==> src/rtl/fetch_pkg.sv <==
// Shared types, constants and the branch-offset helper for the fetch front end.
package fetch_pkg;

    typedef enum logic [1:0] {
        BOOT = 2'd0,
        RUN  = 2'd1,
        HOLD = 2'd2
    } fetch_state_t;

    localparam int INSTR_W     = 32;
    localparam int INSTR_BYTES = 4;
    localparam int B_IMM_LSB   = 0;
    localparam int B_IMM_W     = 26;
    localparam int CB_IMM_LSB  = 5;
    localparam int CB_IMM_W    = 19;

    // Byte offset of a taken branch (imm << 2), sign-extended to 32 bits.
    // Callers sign-extend or truncate this to their own address width.
    function automatic logic [31:0] branch_offset(input logic uncond,
                                                  input logic [INSTR_W-1:0] instr);
        logic [31:0] off;
        if (uncond) begin
            off = {{(32 - B_IMM_W - 2){instr[B_IMM_LSB + B_IMM_W - 1]}},
                   instr[B_IMM_LSB +: B_IMM_W], 2'b00};
        end else begin
            off = {{(32 - CB_IMM_W - 2){instr[CB_IMM_LSB + CB_IMM_W - 1]}},
                   instr[CB_IMM_LSB +: CB_IMM_W], 2'b00};
        end
        return off;
    endfunction

endpackage

==> src/rtl/fetch_unit_pipelined_if.sv <==
// Fetch-unit bus bundle: instruction memory, decode handshake and redirect.
// master = fetch unit, slave = memory/decode environment.
interface fetch_unit_pipelined_if #(
    parameter int ADDR_W = 64
);
    import fetch_pkg::*;

    logic                imem_req;
    logic [ADDR_W-1:0]   imem_addr;
    logic [INSTR_W-1:0]  imem_rdata;
    logic                if_valid;
    logic [INSTR_W-1:0]  if_instr;
    logic [ADDR_W-1:0]   if_pc;
    logic                id_ready;
    logic                redirect;
    logic                redirect_uncond;
    logic [ADDR_W-1:0]   redirect_pc;
    logic [INSTR_W-1:0]  redirect_instr;

    modport master (
        output imem_req, imem_addr, if_valid, if_instr, if_pc,
        input  imem_rdata, id_ready, redirect, redirect_uncond, redirect_pc, redirect_instr
    );

    modport slave (
        input  imem_req, imem_addr, if_valid, if_instr, if_pc,
        output imem_rdata, id_ready, redirect, redirect_uncond, redirect_pc, redirect_instr
    );

endinterface

==> src/rtl/fetch_buffer.sv <==
// Small FIFO of {pc, instr} between instruction memory and decode.
// Flush wins over push; a pop in the flush cycle is simply absorbed by the clear.
module fetch_buffer
    import fetch_pkg::*;
#(
    parameter int ADDR_W = 64,
    parameter int DEPTH  = 2,
    localparam int PTR_W = $clog2(DEPTH),
    localparam int CNT_W = PTR_W + 1
) (
    input  logic               clk,
    input  logic               rst_n,
    input  logic               push,
    input  logic [ADDR_W-1:0]  push_pc,
    input  logic [INSTR_W-1:0] push_instr,
    input  logic               pop,
    input  logic               flush,
    output logic [CNT_W-1:0]   count,
    output logic               full,
    output logic               empty,
    output logic [ADDR_W-1:0]  head_pc,
    output logic [INSTR_W-1:0] head_instr
);

    localparam logic [CNT_W-1:0] DEPTH_C = CNT_W'(DEPTH);
    localparam logic [PTR_W-1:0] PTR_ONE = PTR_W'(1);
    localparam logic [CNT_W-1:0] CNT_ONE = CNT_W'(1);

    logic [ADDR_W-1:0]  pc_mem_r    [DEPTH];
    logic [INSTR_W-1:0] instr_mem_r [DEPTH];
    logic [PTR_W-1:0]   wr_ptr_r;
    logic [PTR_W-1:0]   rd_ptr_r;
    logic [CNT_W-1:0]   count_r;
    logic [CNT_W-1:0]   count_nxt_s;
    logic               do_push_s;
    logic               do_pop_s;

    assign empty     = (count_r == '0);
    assign full      = (count_r == DEPTH_C);
    assign count     = count_r;
    assign do_pop_s  = pop && !empty;
    assign do_push_s = push && (!full || do_pop_s);

    // Occupancy update from the accepted push/pop pair.
    always_comb begin
        count_nxt_s = count_r;
        case ({do_push_s, do_pop_s})
            2'b10:   count_nxt_s = count_r + CNT_ONE;
            2'b01:   count_nxt_s = count_r - CNT_ONE;
            default: count_nxt_s = count_r;
        endcase
    end

    // Pointer and count registers; flush returns the FIFO to empty.
    always_ff @(posedge clk or negedge rst_n) begin
        if (!rst_n) begin
            wr_ptr_r <= '0;
            rd_ptr_r <= '0;
            count_r  <= '0;
        end else if (flush) begin
            wr_ptr_r <= '0;
            rd_ptr_r <= '0;
            count_r  <= '0;
        end else begin
            if (do_push_s) wr_ptr_r <= wr_ptr_r + PTR_ONE;
            if (do_pop_s)  rd_ptr_r <= rd_ptr_r + PTR_ONE;
            count_r <= count_nxt_s;
        end
    end

    // Entry storage; nothing is written in a flush cycle.
    always_ff @(posedge clk or negedge rst_n) begin
        if (!rst_n) begin
            for (int i = 0; i < DEPTH; i++) begin
                pc_mem_r[i]    <= '0;
                instr_mem_r[i] <= '0;
            end
        end else if (do_push_s && !flush) begin
            pc_mem_r[wr_ptr_r]    <= push_pc;
            instr_mem_r[wr_ptr_r] <= push_instr;
        end
    end

    // Head view, forced to zero while empty so decode never sees stale data.
    always_comb begin
        if (empty) begin
            head_pc    = '0;
            head_instr = '0;
        end else begin
            head_pc    = pc_mem_r[rd_ptr_r];
            head_instr = instr_mem_r[rd_ptr_r];
        end
    end

endmodule

==> src/rtl/fetch_unit_pipelined.sv <==
// Pipelined instruction-fetch front end: owns the PC, issues sequential
// requests to a 1-cycle memory, buffers responses and handles redirects.
module fetch_unit_pipelined
    import fetch_pkg::*;
#(
    parameter int                ADDR_W   = 64,
    parameter logic [ADDR_W-1:0] RESET_PC = '0,
    parameter int                DEPTH    = 2
) (
    input  logic                    clk,
    input  logic                    startup_n,
    fetch_unit_pipelined_if.master  bus
);

    localparam int CNT_W = $clog2(DEPTH) + 1;
    localparam int OCC_W = CNT_W + 1;

    fetch_state_t       state_r;
    fetch_state_t       state_nxt_s;
    logic [ADDR_W-1:0]  pc_r;
    logic               epoch_r;
    logic               inflight_r;
    logic [ADDR_W-1:0]  inflight_pc_r;
    logic               inflight_epoch_r;

    logic [CNT_W-1:0]   count_s;
    logic               full_s;
    logic               empty_s;
    logic [ADDR_W-1:0]  head_pc_s;
    logic [INSTR_W-1:0] head_instr_s;

    logic               pop_s;
    logic               push_s;
    logic               space_s;
    logic               req_s;
    logic [OCC_W-1:0]   occ_s;
    logic [OCC_W-1:0]   limit_s;
    logic [31:0]        off32_s;
    logic [ADDR_W-1:0]  off_s;
    logic [ADDR_W-1:0]  target_s;
    logic [ADDR_W-1:0]  pc_plus_s;

    // Target is relative to the branch's own PC, never the fetch PC.
    assign off32_s   = branch_offset(bus.redirect_uncond, bus.redirect_instr);
    assign off_s     = ADDR_W'($signed(off32_s));
    assign target_s  = bus.redirect_pc + off_s;
    assign pc_plus_s = pc_r + ADDR_W'(INSTR_BYTES);

    // A request made now lands next cycle, after this cycle's pop has left,
    // so the pop counts as freed space; that keeps one fetch per cycle.
    assign pop_s   = !empty_s && bus.id_ready;
    assign occ_s   = OCC_W'(count_s) + OCC_W'(inflight_r);
    assign limit_s = OCC_W'(DEPTH) + OCC_W'(pop_s);
    assign space_s = (occ_s < limit_s);

    // Responses from before the last redirect carry the old epoch and are dropped.
    assign push_s = inflight_r && (inflight_epoch_r == epoch_r) && (!full_s || pop_s);

    // Next-state and request decode.
    always_comb begin
        state_nxt_s = state_r;
        req_s       = 1'b0;
        if (state_r == RUN) begin
            req_s = space_s;
        end else begin
            req_s = 1'b0;
        end
        if (bus.redirect) begin
            state_nxt_s = RUN;
        end else begin
            case (state_r)
                BOOT:    state_nxt_s = RUN;
                RUN:     state_nxt_s = space_s ? RUN : HOLD;
                HOLD:    state_nxt_s = space_s ? RUN : HOLD;
                default: state_nxt_s = BOOT;
            endcase
        end
    end

    // PC, FSM state, epoch and in-flight request tracking.
    always_ff @(posedge clk or negedge startup_n) begin
        if (!startup_n) begin
            state_r          <= BOOT;
            pc_r             <= RESET_PC;
            epoch_r          <= 1'b0;
            inflight_r       <= 1'b0;
            inflight_pc_r    <= '0;
            inflight_epoch_r <= 1'b0;
        end else begin
            state_r          <= state_nxt_s;
            inflight_r       <= req_s;
            inflight_pc_r    <= pc_r;
            inflight_epoch_r <= epoch_r;
            if (bus.redirect) begin
                pc_r    <= target_s;
                epoch_r <= ~epoch_r;
            end else if (req_s) begin
                pc_r <= pc_plus_s;
            end
        end
    end

    fetch_buffer #(
        .ADDR_W (ADDR_W),
        .DEPTH  (DEPTH)
    ) u_buffer (
        .clk        (clk),
        .rst_n      (startup_n),
        .push       (push_s),
        .push_pc    (inflight_pc_r),
        .push_instr (bus.imem_rdata),
        .pop        (pop_s),
        .flush      (bus.redirect),
        .count      (count_s),
        .full       (full_s),
        .empty      (empty_s),
        .head_pc    (head_pc_s),
        .head_instr (head_instr_s)
    );

    assign bus.imem_req  = req_s;
    assign bus.imem_addr = pc_r;
    assign bus.if_valid  = !empty_s;
    assign bus.if_instr  = head_instr_s;
    assign bus.if_pc     = head_pc_s;

endmodule

==> src/flat_wrapper.sv <==
// flat-port wrapper written by rule: the top's interface ports become plain ports
module fetch_unit_pipelined_flat import fetch_pkg::*;
#(
    parameter int                ADDR_W   = 64,
    parameter logic [ADDR_W-1:0] RESET_PC = '0,
    parameter int                DEPTH    = 2
)
  (clk, startup_n, bus_imem_req, bus_imem_addr, bus_if_valid, bus_if_instr, bus_if_pc, bus_imem_rdata, bus_id_ready, bus_redirect, bus_redirect_uncond, bus_redirect_pc, bus_redirect_instr);
  fetch_unit_pipelined_if #(.ADDR_W(ADDR_W)) bus_i ();
  input  logic clk;
  input  logic startup_n;
  output wire logic [$bits(bus_i.imem_req)-1:0] bus_imem_req;
  output wire logic [$bits(bus_i.imem_addr)-1:0] bus_imem_addr;
  output wire logic [$bits(bus_i.if_valid)-1:0] bus_if_valid;
  output wire logic [$bits(bus_i.if_instr)-1:0] bus_if_instr;
  output wire logic [$bits(bus_i.if_pc)-1:0] bus_if_pc;
  input wire logic [$bits(bus_i.imem_rdata)-1:0] bus_imem_rdata;
  input wire logic [$bits(bus_i.id_ready)-1:0] bus_id_ready;
  input wire logic [$bits(bus_i.redirect)-1:0] bus_redirect;
  input wire logic [$bits(bus_i.redirect_uncond)-1:0] bus_redirect_uncond;
  input wire logic [$bits(bus_i.redirect_pc)-1:0] bus_redirect_pc;
  input wire logic [$bits(bus_i.redirect_instr)-1:0] bus_redirect_instr;
  assign bus_imem_req = bus_i.imem_req;
  assign bus_imem_addr = bus_i.imem_addr;
  assign bus_if_valid = bus_i.if_valid;
  assign bus_if_instr = bus_i.if_instr;
  assign bus_if_pc = bus_i.if_pc;
  assign bus_i.imem_rdata = bus_imem_rdata;
  assign bus_i.id_ready = bus_id_ready;
  assign bus_i.redirect = bus_redirect;
  assign bus_i.redirect_uncond = bus_redirect_uncond;
  assign bus_i.redirect_pc = bus_redirect_pc;
  assign bus_i.redirect_instr = bus_redirect_instr;
  fetch_unit_pipelined #(.ADDR_W(ADDR_W), .RESET_PC(RESET_PC), .DEPTH(DEPTH)) u_core (.clk(clk), .startup_n(startup_n), .bus(bus_i));
endmodule
==> config.mk <==
export PLATFORM = asap7
export DESIGN_NAME = fetch_unit_pipelined_flat
export DESIGN_NICKNAME = d
export VERILOG_FILES = /design/src/rtl/fetch_pkg.sv /design/src/rtl/fetch_unit_pipelined_if.sv /design/src/rtl/fetch_buffer.sv /design/src/rtl/fetch_unit_pipelined.sv /design/src/flat_wrapper.sv
export SDC_FILE = /design/constraint.sdc
export NUM_CORES = 1
export LEC_CHECK = 0
export ABC_AREA = 1
export BUFFER_PORTS_ARGS = -buffer_cell BUFx4_ASAP7_75t_R
export CAP_MARGIN = 5
export CORE_MARGIN = 1.2
export CORE_UTILIZATION = 55
export CORNER = WC
export CTS_CLUSTER_SIZE = 8
export DETAILED_ROUTE_END_ITERATION = 8
export PLACE_DENSITY_LB_ADDON = 0.3
export SLEW_MARGIN = 25
export SYNTH_ARGS = -nofsm -noshare
export SYNTH_HDL_FRONTEND = slang
export SYNTH_SLANG_ARGS = --single-unit
==> constraint.sdc <==
# times in ps, capacitances in fF
create_clock -name clk -period 751 [get_ports clk]
set_input_delay 75.1 -clock clk [delete_from_list [all_inputs] [get_ports clk]]
set_output_delay 75.1 -clock clk [all_outputs]
set_load 1 [all_outputs]
* Yosys cells after proc, flatten, opt, wreduce, memory -nomap -nowiden *
Index checks and enable logic that the tools add are counted.

cells by class
  order comparisons = 4
  reduce and logical (&&, ||, !) cells = 19
  mux-type cells = 27
  eq/ne operators = 6
  bitwise logic cells = 3
  add/subtract/negate cells = 8

operators by type and width
  kind                                            count
  2-to-1 mux 64 bit                               7
  2-to-1 mux 32 bit                               6
  bitwise mux 128 bit                             1
  adder 64 x 3 -> 64 bit (second input constant)  1
  adder 64 bit                                    1
  bitwise mux 64 bit                              1
  demux 64 bit (select 1 bit)                     1
  demux 32 bit (select 1 bit)                     1
  one-hot mux 2 bit (2 select lines)              2
  logical AND 1 bit                               7
  == test 2 bit (second input constant)           3
  2-to-1 mux 2 bit                                3
  nonzero test 2 bit                              3
  2-to-1 mux 1 bit                                5
  == test 2 x 1 -> 1 bit (second input constant)  2
  >= comparator 2 bit (second input constant)     2
  zero test 2 bit                                 2
  inverter 1 -> 2 bit                             2
  adder 2 x 1 -> 3 bit                            1
  adder 2 x 1 -> 3 bit (first input constant)     1
  zero test 1 bit                                 3
  less-than comparator 3 bit                      1
  nonzero test 3 bit                              1
  adder 1 bit (second input constant)             2
  7 further kinds                                 8

storage, ports and cells
  register bits after elaboration = 329
  word-level logic and storage cells = 80
  input port bits = 133

* Depth between registers and ports, before layout *
Gate-level depths: netlist of the first run.

  word-level depth = 9
  mapped depth = 18
  gate-level depth less buffers = 16

* Hierarchy *
Synthesis of the first run repeated with hierarchy kept, for this count alone.

second synthesis, totals
  cells, all modules = 2,793
  area total of the unflattened synthesis = 360.082 sq um

by module, submodules not included
  module                cells an instance  instances  area each (sq um)  seq. area each (sq um)
  fetch_unit_pipelined  1,911              1          216.965            50.418
  fetch_buffer          882                1          143.117            74.300

* Worst setup path before layout of the first run *
OpenSTA, ideal clock, no wires.

  kind = reg2reg
  start = reg u_core.pc_r[2], in the netlist u_core.bus.imem_addr[2]
  end = reg u_core.pc_r[44], in the netlist u_core.bus.imem_addr[44]
  required time = 714.2 ps
  slack = 158.7 ps
  clock period less this slack = 592.3 ps
  arrival = 555.5 ps
  stages on the path, launching flop included = 14
  buffers on the path = 0
  cell sequence = DFFASRHQNx1 -> NOR2x1 -> AND2x2 -> NAND2x1 -> NOR2x1 -> AND2x2 -> NAND2x1 -> NOR2x1 -> NAND2x1 -> NOR2x1 -> AND2x2 -> OAI21x1 -> NAND2x1 -> OAI21x1

between the ends
  longest elaborated chain between the ends = 3

RTL lines
  item                    RTL line                    text
  start, declared         fetch_unit_pipelined.sv:20  logic [ADDR_W-1:0] pc_r;
  start signal, assigned  fetch_unit_pipelined.sv:95  pc_r <= target_s;
  start signal, assigned  fetch_unit_pipelined.sv:98  pc_r <= pc_plus_s;
  adder 64 x 3 -> 64 bit  fetch_unit_pipelined.sv:47  assign pc_plus_s = pc_r + ADDR_W'(INSTR_BYTES);
  2-to-1 mux 64 bit       fetch_unit_pipelined.sv:97  end else if (req_s) begin
  2-to-1 mux 64 bit       fetch_unit_pipelined.sv:94  if (bus.redirect) begin

Every way passes these cells. The select of a mux whose other input is x is not followed.
A chain may end at the register's enable or synchronous reset.

* Final worst setup path of the first run *
  start = reg u_core.u_buffer.rd_ptr_r
  end = out bus_if_pc[48]

between the ends
  longest elaborated chain between the ends = 5

RTL lines
  item                                                  RTL line            text
  start, declared                                       fetch_buffer.sv:32  logic [PTR_W-1:0] rd_ptr_r;
  start signal, assigned                                fetch_buffer.sv:66  if (do_pop_s) rd_ptr_r <= rd_ptr_r + PTR_ONE;
  inverter 1 -> 2 bit (implied by the code)             fetch_buffer.sv:90  head_pc = pc_mem_r[rd_ptr_r];
  2-to-1 mux 64 bit (implied by the code) (3 in a row)  fetch_buffer.sv:90
  2-to-1 mux 64 bit                                     fetch_buffer.sv:86  if (empty) begin
  end, declared                                         flat_wrapper.sv:16  output wire logic [$bits(bus_i.if_pc)-1:0] bus_if_pc;

Every way passes these cells. The select of a mux whose other input is x is not followed.

==> summary.txt, run 1 <==
Run status
  • Status: completed

Finish
  • Post-layout instance area: 418 um2
  • Number of nets in the layout: 3589
  • Antenna diode instance count: 0
  • Synth-to-Final Area Change: 18.2%
  • Share of post-route cells with drive strength above 1: 19.2%

Drt
  • Post-route antenna net violation count: 0
  • DRC violation total after the first TritonRoute iteration: 409
  • WL M2: 2850 um
  • Iteration count of the initial detailed-routing pass: 4
  • DRC violations left: 0
  • Vias/cell: 7.19
  • Routed vias: 26528
  • M3 routed WL: 4180 um
  • DR WL M4: 944 um
  • Routed wire per std cell: 2.23 um
  • Sum of routed wire length over all layers: 8240 um

STA
  • Portion of the clock cycle consumed by the worst path in the final layout: 97.6%
  • Crit path setup slack, layout: 18.2 ps
  • Setup repair after global routing missed its margin: no
  • Count of endpoints failing setup in the final report: 0
  • Worst-case headroom to the max-slew limit: 28.2%
  • Maximum clock skew at final layout: 15.1 ps
  • Post-route worst hold slack: 7.30 ps
  • Max Transition Viols Final: 0
  • Fin. Hold Viols: 0
  • Min Tclk post-route: 733 ps
  • Transition time at the pin with the least slew margin: 230 ps
  • Max Fclk: 1360 MHz
  • Setup TNS: 0 ps

Logic synthesis
  • Area of the mapped netlist: 354 um2
  • Post-synth top cells: 407 x INVx1_ASAP7_75t_R, 390 x NOR2x1_ASAP7_75t_R, 379 x AO21x1_ASAP7_75t_R
  • Cells after synthesis: 2830
  • Average footprint of a synthesized cell: 0.125 um2
  • Area share of the leading cell type in the synthesized netlist: 35.3%
  • Synth Warn #: 1
  • Seq/Total Area, Yosys: 35.3%
  • Most instantiated library cell after synthesis: INVx1_ASAP7_75t_R
  • Most common flop cell mapped by yosys: DFFASRHQNx1_ASAP7_75t_R
  • Number of unique standard cell types used by synthesis: 38
  • Share of synthesized flip-flops with an asynchronous set or reset: 100%
  • Post-synth top area cell: DFFASRHQNx1_ASAP7_75t_R
  • Post-synthesis register bit count: 329
  • Leading cell types by total area after synthesis: DFFASRHQNx1_ASAP7_75t_R 35%, AOI21x1_ASAP7_75t_R 11%, NOR2x1_ASAP7_75t_R 9.6%

CTS
  • Count of hold buffers inserted by post-cts repair: 36
  • Clock insertion delay at the later pin of the skew report: 138 ps
  • H-tree Lvls: 2
  • Maximum clock path buffer count: 3
  • Clock tree from TritonCTS: built
  • Clock transition at path regs: 15 ps
  • Number of clock sinks: 329
  • TritonCTS Buffers: 47
  • CTS Root Cell: BUFx8_ASAP7_75t_R
  • # Post-CTS Setup Buffers: 0

Placed design
  • Pre-CTS setup slack: 13.9 ps
  • Placed wire-length estimate after detailed placement: 6470 um
  • Buffers on Ports: 288
  • RePlAce Congestion: 0.617
  • Post-place instance area: 399 um2

Power
  • Leakage power figure: 4000 nW
  • Worst supply voltage drop on vdd: 3440 uV
  • Pwr/cell area: 6280 nW/um2
  • Tot Pwr: 2.63 mW

Global route
  • Vias in the first global route: 24664
  • Overflow left after global routing: 0
  • GRT Resource Usage Total: 12.8%
  • Largest net degree at the start of global routing: 88
  • Global-route wire length before repair: 12900 um

Die
  • Num ports: 295
  • Effective utilization at floorplan: 55.7%
  • Placeable core region: 635 um2
  • Vertical die dimension: 27.8 um
  • Floorplan row count: 93
  • Full die area: 770 um2
  • Width of the die: 27.8 um

Critical path
  • Critical path capture point type: output port
  • Launching element type of the critical path: register
  • Critical Path RT: 676 ps
  • Maximum fanout count along the critical path: 43
  • Category of the critical setup timing path: reg -> out
  • Worst path arrival time: 658 ps

Flow run
  • Max-cap viol count: 0

Hold path
  • Worst hold path type: in -> reg
## worst max-delay path: stages, from the launching register on
cell	delay (ps)
DFFASRHQNx1_ASAP7_75t_R	100
BUFx5_ASAP7_75t_R	110
BUFx5_ASAP7_75t_R	92
BUFx16f_ASAP7_75t_R	49
BUFx16f_ASAP7_75t_R	44
AOI21x1_ASAP7_75t_R	30
BUFx4_ASAP7_75t_R	46
## stage by stage
stage,util [%],cells
global route,65.9,3692
detailed placement,62.9,3598
floorplan,-,3158
global placement,62.6,3593
finish,65.9,3692
CTS,65.7,3686
## placed cells by master (no fill, tap or decap), drive strengths merged, types with 2 or more instances in the layout
master / synthesis / routed
OA21: 39 / 39
OA22: 2 / 2
XNOR2: 14 / 14
BUF: 122 / 420
NOR3: 16 / 16
OR2: 6 / 6
AND5: 5 / 5
NAND3: 29 / 29
NAND2: 322 / 322
AND3: 44 / 44
NOR2: 403 / 403
DFFASRHQN: 329 / 329
OR3: 15 / 15
TIEHI: 1 / 329
AOI21: 330 / 330
OR4: 8 / 8
AND4: 8 / 8
AOI22: 13 / 13
AOI211: 4 / 4
OA211: 4 / 4
OAI21: 189 / 189
AO21: 379 / 379
XOR2: 53 / 53
INV: 411 / 413
AND2: 80 / 80
OAI22: 2 / 2
## cell families (layout without fill, tap and decap cells)
| kind of cell | after synthesis | after routing | share of synthesized area [%] |
|---|---|---|---|
| flip-flops | 329 | 329 | 35.3 |
| AND/OR/NAND/NOR | 937 | 937 | 24.8 |
| other | 1 | 329 | 0.0124 |
| AO/OA/AOI/OAI | 963 | 963 | 28.7 |
| XOR/XNOR | 67 | 67 | 3.04 |
| buffers and inverters | 533 | 834 | 8.15 |
## registers in the layout, indices dropped and copies added (netlist names)
register and cells:
u_core.bus.imem_addr 64, u_core.epoch_r 1, u_core.inflight_epoch_r 1, u_core.inflight_pc_r 64, u_core.inflight_r 1, u_core.state_r 2
u_core.u_buffer.count 2, u_core.u_buffer.instr_mem_r 64, u_core.u_buffer.pc_mem_r 128, u_core.u_buffer.rd_ptr_r 1, u_core.u_buffer.wr_ptr_r 1
## where the power goes
| group | internal [mW] | leakage, nW | switching, mW |
|---|---|---|---|
| Clock | 0.328 | 330 | 0.170 |
| Combinational | 0.617 | 2880 | 0.649 |
| Sequential | 0.708 | 797 | 0.149 |
| Total | 1.65 | 4000 | 0.969 |
## worst paths after layout
check	start	end	slack, ps	cells past startpoint
worst min-delay path	bus_id_ready	u_core.u_buffer.rd_ptr_r	7	3
worst max-delay path	u_core.u_buffer.rd_ptr_r	bus_if_pc[48]	18	6
min in group asynchronous	startup_n	u_core.u_buffer.instr_mem_r[31]	22	4
max in group asynchronous	startup_n	u_core.bus.imem_addr[45]	594	5
worst min register to register	u_core.bus.imem_addr[5]	u_core.inflight_pc_r[5]	78	1
worst max register to register	u_core.bus.imem_addr[2]	u_core.bus.imem_addr[44]	87	13
## cell type report
class	instances	area (um2)
tap	233	6.79
inverter	411	18.2
tie	329	14.4
fill	3307	217
timing repair buffer	371	38.5
clock inverter	3	0.627
clock buffer	49	14.7
multi-input combinational	1967	200
sequential	329	125
## routing by layer
metal,up-vias,track usage [%],part of all wire [%]
M7,-,0,0
M6,0,0,0.024
M5,2,2.46,3.2
M4,236,2.67,11
M3,1827,26.9,51
M2,14441,30.2,35
M1,10022,-,-
(Power assumes the default switching activity.)
==> run 2: changes to the inputs <==
--- a/config.mk
+++ b/config.mk
@@ -8,8 +8,10 @@
 export ABC_AREA = 1
 export BUFFER_PORTS_ARGS = -buffer_cell BUFx4_ASAP7_75t_R
 export CAP_MARGIN = 5
+export CELL_PAD_IN_SITES_DETAIL_PLACEMENT = 1
+export CELL_PAD_IN_SITES_GLOBAL_PLACEMENT = 1
 export CORE_MARGIN = 1.2
-export CORE_UTILIZATION = 55
+export CORE_UTILIZATION = 48
 export CORNER = WC
 export CTS_CLUSTER_SIZE = 8
 export DETAILED_ROUTE_END_ITERATION = 8
==> run 2 against run 1 <==
Sequential power about the same; worst setup slack better by 12 ps; power down 0.13%; register-to-register slack worse by 16 ps; flip-flop and latch count unchanged; non-clock buffer count unchanged; global-route usage down 0.41 points; critical path depth down 2.
==> summary.txt, run 2 (synthesis gave the netlist of run 1 again) <==
STA
  • Min Tclk post-route: 721 ps
  • Max Transition Viols Final: 0
  • Setup repair after global routing missed its margin: no
  • Maximum clock skew at final layout: 13.9 ps
  • Setup TNS: 0 ps
  • Worst-case headroom to the max-slew limit: 16.2%
  • Count of endpoints failing setup in the final report: 0
  • Transition time at the pin with the least slew margin: 268 ps
  • Fin. Hold Viols: 0
  • Max Fclk: 1390 MHz
  • Portion of the clock cycle consumed by the worst path in the final layout: 96.0%
  • Crit path setup slack, layout: 30.0 ps

Finish
  • Max reg flops: 128
  • Antenna diode instance count: 0
  • Most frequent cells in the layout: 405 x INVx1_ASAP7_75t_R, 390 x NOR2x1_ASAP7_75t_R, 379 x AO21x1_ASAP7_75t_R
  • Synth-to-Final Area Change: 18.2%
  • Number of standard cells in the final layout excluding fillers: 3705
  • Most flops, register: u_core.u_buffer.pc_mem_r
  • Post-layout instance area: 418 um2
  • Number of nets in the layout: 3589
  • Most common cell after layout, fill and taps aside: INVx1_ASAP7_75t_R
  • Filler cells: 5413
  • Share of post-route cells with drive strength above 1: 19.1%

CTS
  • Clock transition at path regs: 15 ps
  • CTS Root Cell: BUFx8_ASAP7_75t_R
  • H-tree Lvls: 2
  • Clock insertion delay at the later pin of the skew report: 134 ps
  • Maximum clock path buffer count: 3
  • TritonCTS Buffers: 47
  • Number of clock sinks: 329
  • Clock tree from TritonCTS: built

Drt
  • Iteration count of the initial detailed-routing pass: 4
  • Vias/cell: 7.23
  • Sum of routed wire length over all layers: 9140 um
  • Routed wire per std cell: 2.47 um
  • DRC violation total after the first TritonRoute iteration: 468
  • M3 routed WL: 4700 um
  • DR WL M4: 775 um
  • Routed vias: 26771
  • DRC violations left: 0
  • WL M2: 3380 um
  • Top layer in use: M7
  • Post-route antenna net violation count: 0

Critical path
  • Critical path capture point type: output port
  • Launching point of the worst reg2reg path: u_core.bus.imem_addr[2]
  • Cell Chain, Critical Path: BUFx5, BUFx5, AOI21x1, BUFx4
  • R2r setup slk: 71 ps
  • Launching element type of the critical path: register
  • Maximum fanout count along the critical path: 52
  • Critical Path RT: 676 ps
  • Category of the critical setup timing path: reg -> out
  • Worst path max stage delay: 134 ps
  • Master of the slowest instance on the critical path: BUFx5_ASAP7_75t_R
  • Count of cells along the worst register-to-register path: 13
  • Capture instance of the worst register-to-register path: u_core.bus.imem_addr[44]
  • Worst path arrival time: 646 ps
  • Critical Path Most Common Cell: BUFx5_ASAP7_75t_R

Flow run
  • Max-cap viol count: 0

Global route
  • Global-route wire length before repair: 14000 um
  • Vias in the first global route: 25660
  • GRT Resource Usage Total: 12.4%
  • Overflow left after global routing: 0
  • Largest net degree at the start of global routing: 99

Die
  • Width of the die: 29.5 um
  • Floorplan row count: 99
  • Vertical die dimension: 29.5 um
  • Effective utilization at floorplan: 48.9%
  • Placeable core region: 723 um2
  • Num ports: 295
  • Full die area: 873 um2

Hold path
  • Worst hold path type: in -> async

Placed design
  • Buffers on Ports: 288
  • Placed cells: 3613
  • RePlAce Congestion: 0.660
  • Pre-CTS setup slack: 20.8 ps
  • Post-place instance area: 399 um2
  • Placed wire-length estimate after detailed placement: 7130 um

Power
  • Pwr/cell area: 6270 nW/um2
  • Leakage power figure: 4010 nW
  • Worst supply voltage drop on vdd: 4740 uV

Run status
  • Status: completed
-- run 2: metal layers --
layer	track usage (%)	vias to the layer above
M1	-	10020
M2	28.8	15075
M3	26.7	1444
M4	2.10	228
M5	2.38	2
M6	0	2
M7	0	-
-- run 2: area by class of cell --
cell class / instances / area, um2 / share of cell area [%]
Inverter: 411 / 18.2 / 4.35
Tie cell: 329 / 14.4 / 3.44
Multi-Input combinational cell: 1967 / 200 / 47.9
Timing Repair Buffer: 371 / 38.8 / 9.27
Clock buffer: 48 / 14.4 / 3.45
Clock inverter: 2 / 0.248 / 0.0593
Sequential cell: 329 / 125 / 29.8
Tap cell: 248 / 7.23 / 1.73
-- run 2: power by group --
part           switching (mW)  internal, mW  leakage (nW)
Sequential              0.152         0.708           797
Clock                   0.167         0.319           319
Combinational           0.657         0.616          2900
-- run 2: critical path, delay by kind of cell, from the launching register on --
kind	cells	cell delay [ps]
AOI/OAI and AO/OA	1	54
DFF	1	100
buffers and inverters	3	303
-- run 2: timing repair --
action,in CTS,in global routing
setup endpoints to repair,0,0
setup buffers,0,0
endpoints found under the hold margin,144,0
hold buffers,36,0
-- run 2: how the worst max path moves through the flow --
stage / startpoint / end
after floorplan: u_core.bus.imem_addr[2] / u_core.bus.imem_addr[44]
after global placement: bus_redirect_instr[23] / u_core.bus.imem_addr[50]
after detailed placement: bus_redirect_instr[23] / u_core.bus.imem_addr[50]
after CTS: u_core.u_buffer.rd_ptr_r / bus_if_pc[51]
after global routing: u_core.u_buffer.rd_ptr_r / bus_if_pc[51]
final: u_core.u_buffer.rd_ptr_r / bus_if_pc[51]
-- run 2: through the flow --
step | total power [mW] | hold WS, ps | utilization, %
2_1_floorplan | 1.76 | 46.9 | -
3_3_place_gp | 2.09 | 82.1 | 55.1
3_5_place_dp | 2.13 | 84.8 | 55.1
4_1_cts | 2.62 | 5.17 | 57.6
5_1_grt | 2.72 | 1.42 | 57.8
6_report | 2.62 | 4.73 | 57.8
==> run 3: changes to the inputs <==
--- a/config.mk
+++ b/config.mk
@@ -11,7 +11,7 @@
 export CELL_PAD_IN_SITES_DETAIL_PLACEMENT = 1
 export CELL_PAD_IN_SITES_GLOBAL_PLACEMENT = 1
 export CORE_MARGIN = 1.2
-export CORE_UTILIZATION = 48
+export CORE_UTILIZATION = 45
 export CORNER = WC
 export CTS_CLUSTER_SIZE = 8
 export DETAILED_ROUTE_END_ITERATION = 8
==> run 3 against run 2 <==
Hold slack lost 0.15 ps; die area up 6.1%; register-to-register slack got worse by 5 ps; clock power rose by 3%; global-route usage shrank 0.71 points; via count down 1.0%; core utilization down 4.2 points; routed wire length did not move; fmax about the same; critical path type unchanged; highest routed layer is now M5.
==> summary.txt, run 3 (synthesis gave the netlist of run 1 again) <==
Run status
  • Status: completed

CTS
  • # Post-CTS Setup Buffers: 0
  • Clock insertion delay at the later pin of the skew report: 134 ps
  • Maximum clock path buffer count: 3
  • CTS Root Cell: BUFx8_ASAP7_75t_R
  • Number of clock sinks: 329
  • H-tree Lvls: 2
  • TritonCTS Buffers: 47
  • Clock transition at path regs: 15 ps
  • Clock tree from TritonCTS: built

Power
  • Worst supply voltage drop on vdd: 3020 uV
  • Pwr/cell area: 6290 nW/um2
  • Tot Pwr: 2.62 mW
  • Leakage power figure: 3970 nW

Critical path
  • R2r setup slk: 67 ps
  • Critical Path RT: 676 ps
  • Category of the critical setup timing path: reg -> out
  • Count of cells along the worst register-to-register path: 13
  • Launching element type of the critical path: register
  • Launching point of the worst reg2reg path: u_core.bus.imem_addr[2]
  • Worst path arrival time: 646 ps
  • Maximum fanout count along the critical path: 49
  • Capture instance of the worst register-to-register path: u_core.bus.imem_addr[44]
  • Critical path capture point type: output port

Drt
  • Routed wire per std cell: 2.46 um
  • Vias/cell: 7.15
  • DRC violations left: 0
  • Routed vias: 26504
  • Post-route antenna net violation count: 0
  • DRC violation total after the first TritonRoute iteration: 502
  • Sum of routed wire length over all layers: 9140 um
  • Iteration count of the initial detailed-routing pass: 4

Die
  • Full die area: 926 um2
  • Num ports: 295
  • Width of the die: 30.4 um
  • Floorplan row count: 103
  • Placeable core region: 778 um2
  • Vertical die dimension: 30.4 um
  • Effective utilization at floorplan: 45.5%

Global route
  • GRT Resource Usage Total: 11.7%
  • Largest net degree at the start of global routing: 87
  • Global-route wire length before repair: 14000 um
  • Overflow left after global routing: 0
  • Vias in the first global route: 25563

Placed design
  • Placed wire-length estimate after detailed placement: 7190 um
  • Buffers on Ports: 288
  • RePlAce Congestion: 0.610

STA
  • Setup repair after global routing missed its margin: no
  • Fin. Hold Viols: 0
  • Portion of the clock cycle consumed by the worst path in the final layout: 96.0%
  • Setup TNS: 0 ps
  • Maximum clock skew at final layout: 14.2 ps
  • Min Tclk post-route: 721 ps
  • Max Fclk: 1390 MHz
  • Max Transition Viols Final: 0
  • Worst-case headroom to the max-slew limit: 24.8%
  • Transition time at the pin with the least slew margin: 241 ps
  • Post-route worst hold slack: 4.58 ps
  • Count of endpoints failing setup in the final report: 0

Finish
  • Most frequent cells in the layout: 405 x INVx1_ASAP7_75t_R, 390 x NOR2x1_ASAP7_75t_R, 379 x AO21x1_ASAP7_75t_R
  • Most flops, register: u_core.u_buffer.pc_mem_r
  • Antenna diode instance count: 0
  • Most common cell after layout, fill and taps aside: INVx1_ASAP7_75t_R
  • Number of nets in the layout: 3582
  • Max reg flops: 128
  • Filler cells: 5617
  • Share of post-route cells with drive strength above 1: 19.0%
  • Synth-to-Final Area Change: 18.0%

Flow run
  • Max-cap viol count: 0

Hold path
  • Worst hold path type: in -> async
run 3: cell types whose count changed in the layout (fill, tap and decap cells not counted), sizes merged:
| cell | delta |
|---|---|
| BUF | -5 |
| INV | -1 |
run 3: worst max-delay path by stage:
stage,startpoint,end,slack (ps),cells after the start
global placement,bus_redirect_uncond,u_core.bus.imem_addr[58],42,17
global route,u_core.u_buffer.rd_ptr_r,bus_if_pc[12],14,4
floorplan,u_core.bus.imem_addr[2],u_core.bus.imem_addr[44],159,13
finish,u_core.u_buffer.rd_ptr_r,bus_if_pc[12],30,4
detailed placement,bus_redirect_uncond,u_core.bus.imem_addr[58],32,17
CTS,u_core.u_buffer.rd_ptr_r,bus_if_pc[17],35,4
run 3: power by group:
group	internal (mW)	switching, mW	leakage [nW]
registers	0.708	0.149	797
clock network	0.332	0.167	330
logic	0.606	0.656	2840
run 3: what timing repair did:
| action | 4_1_cts | 5_1_grt |
|---|---|---|
| hold buffers | 36 | 0 |
| endpoints found under the setup margin | 0 | 0 |
| hold endpoints to repair | 134 | 0 |
run 3: per-stage QoR:
| step | std cells | worst slack [ps] | utilization [%] | instance area, um2 |
|---|---|---|---|---|
| 6_report | 3709 | 29.9 | 53.6 | 417 |
| 5_1_grt | 3709 | 13.7 | 53.6 | 417 |
| 4_1_cts | 3707 | 35.2 | 53.5 | 417 |
| 3_5_place_dp | 3620 | 31.8 | 51.2 | 399 |
| 3_3_place_gp | 3618 | 42.3 | 51.2 | 398 |
| 2_1_floorplan | 3158 | 159 | - | 368 |
run 3: layer usage:
metal	wire [um]	share of wire, %	track usage, %	up-vias
M7	0	0	0	-
M6	0	0	0	0
M5	268	2.9	2.24	0
M4	747	8.2	1.99	241
M3	4720	52	25.3	1380
M2	3410	37	27.0	14877
M1	-	-	-	10006
run 3: layout make-up:
type                            instances  area, um2  area share, %
Clock buffer                           50       15.1           3.61
Inverter                              411       18.2           4.36
Multi-Input combinational cell       1967        200           48.0
Clock inverter                          1      0.102         0.0245
Tap cell                              258       7.52           1.80
Tie cell                              329       14.4           3.45
Timing Repair Buffer                  364       37.1           8.90
Sequential cell                       329        125           29.9
run 3: critical path: stages, from the launching register on:
cell and delay, ps:
DFFASRHQNx1_ASAP7_75t_R 104, BUFx5_ASAP7_75t_R 120, BUFx5_ASAP7_75t_R 147, AOI21x1_ASAP7_75t_R 52
BUFx4_ASAP7_75t_R 57
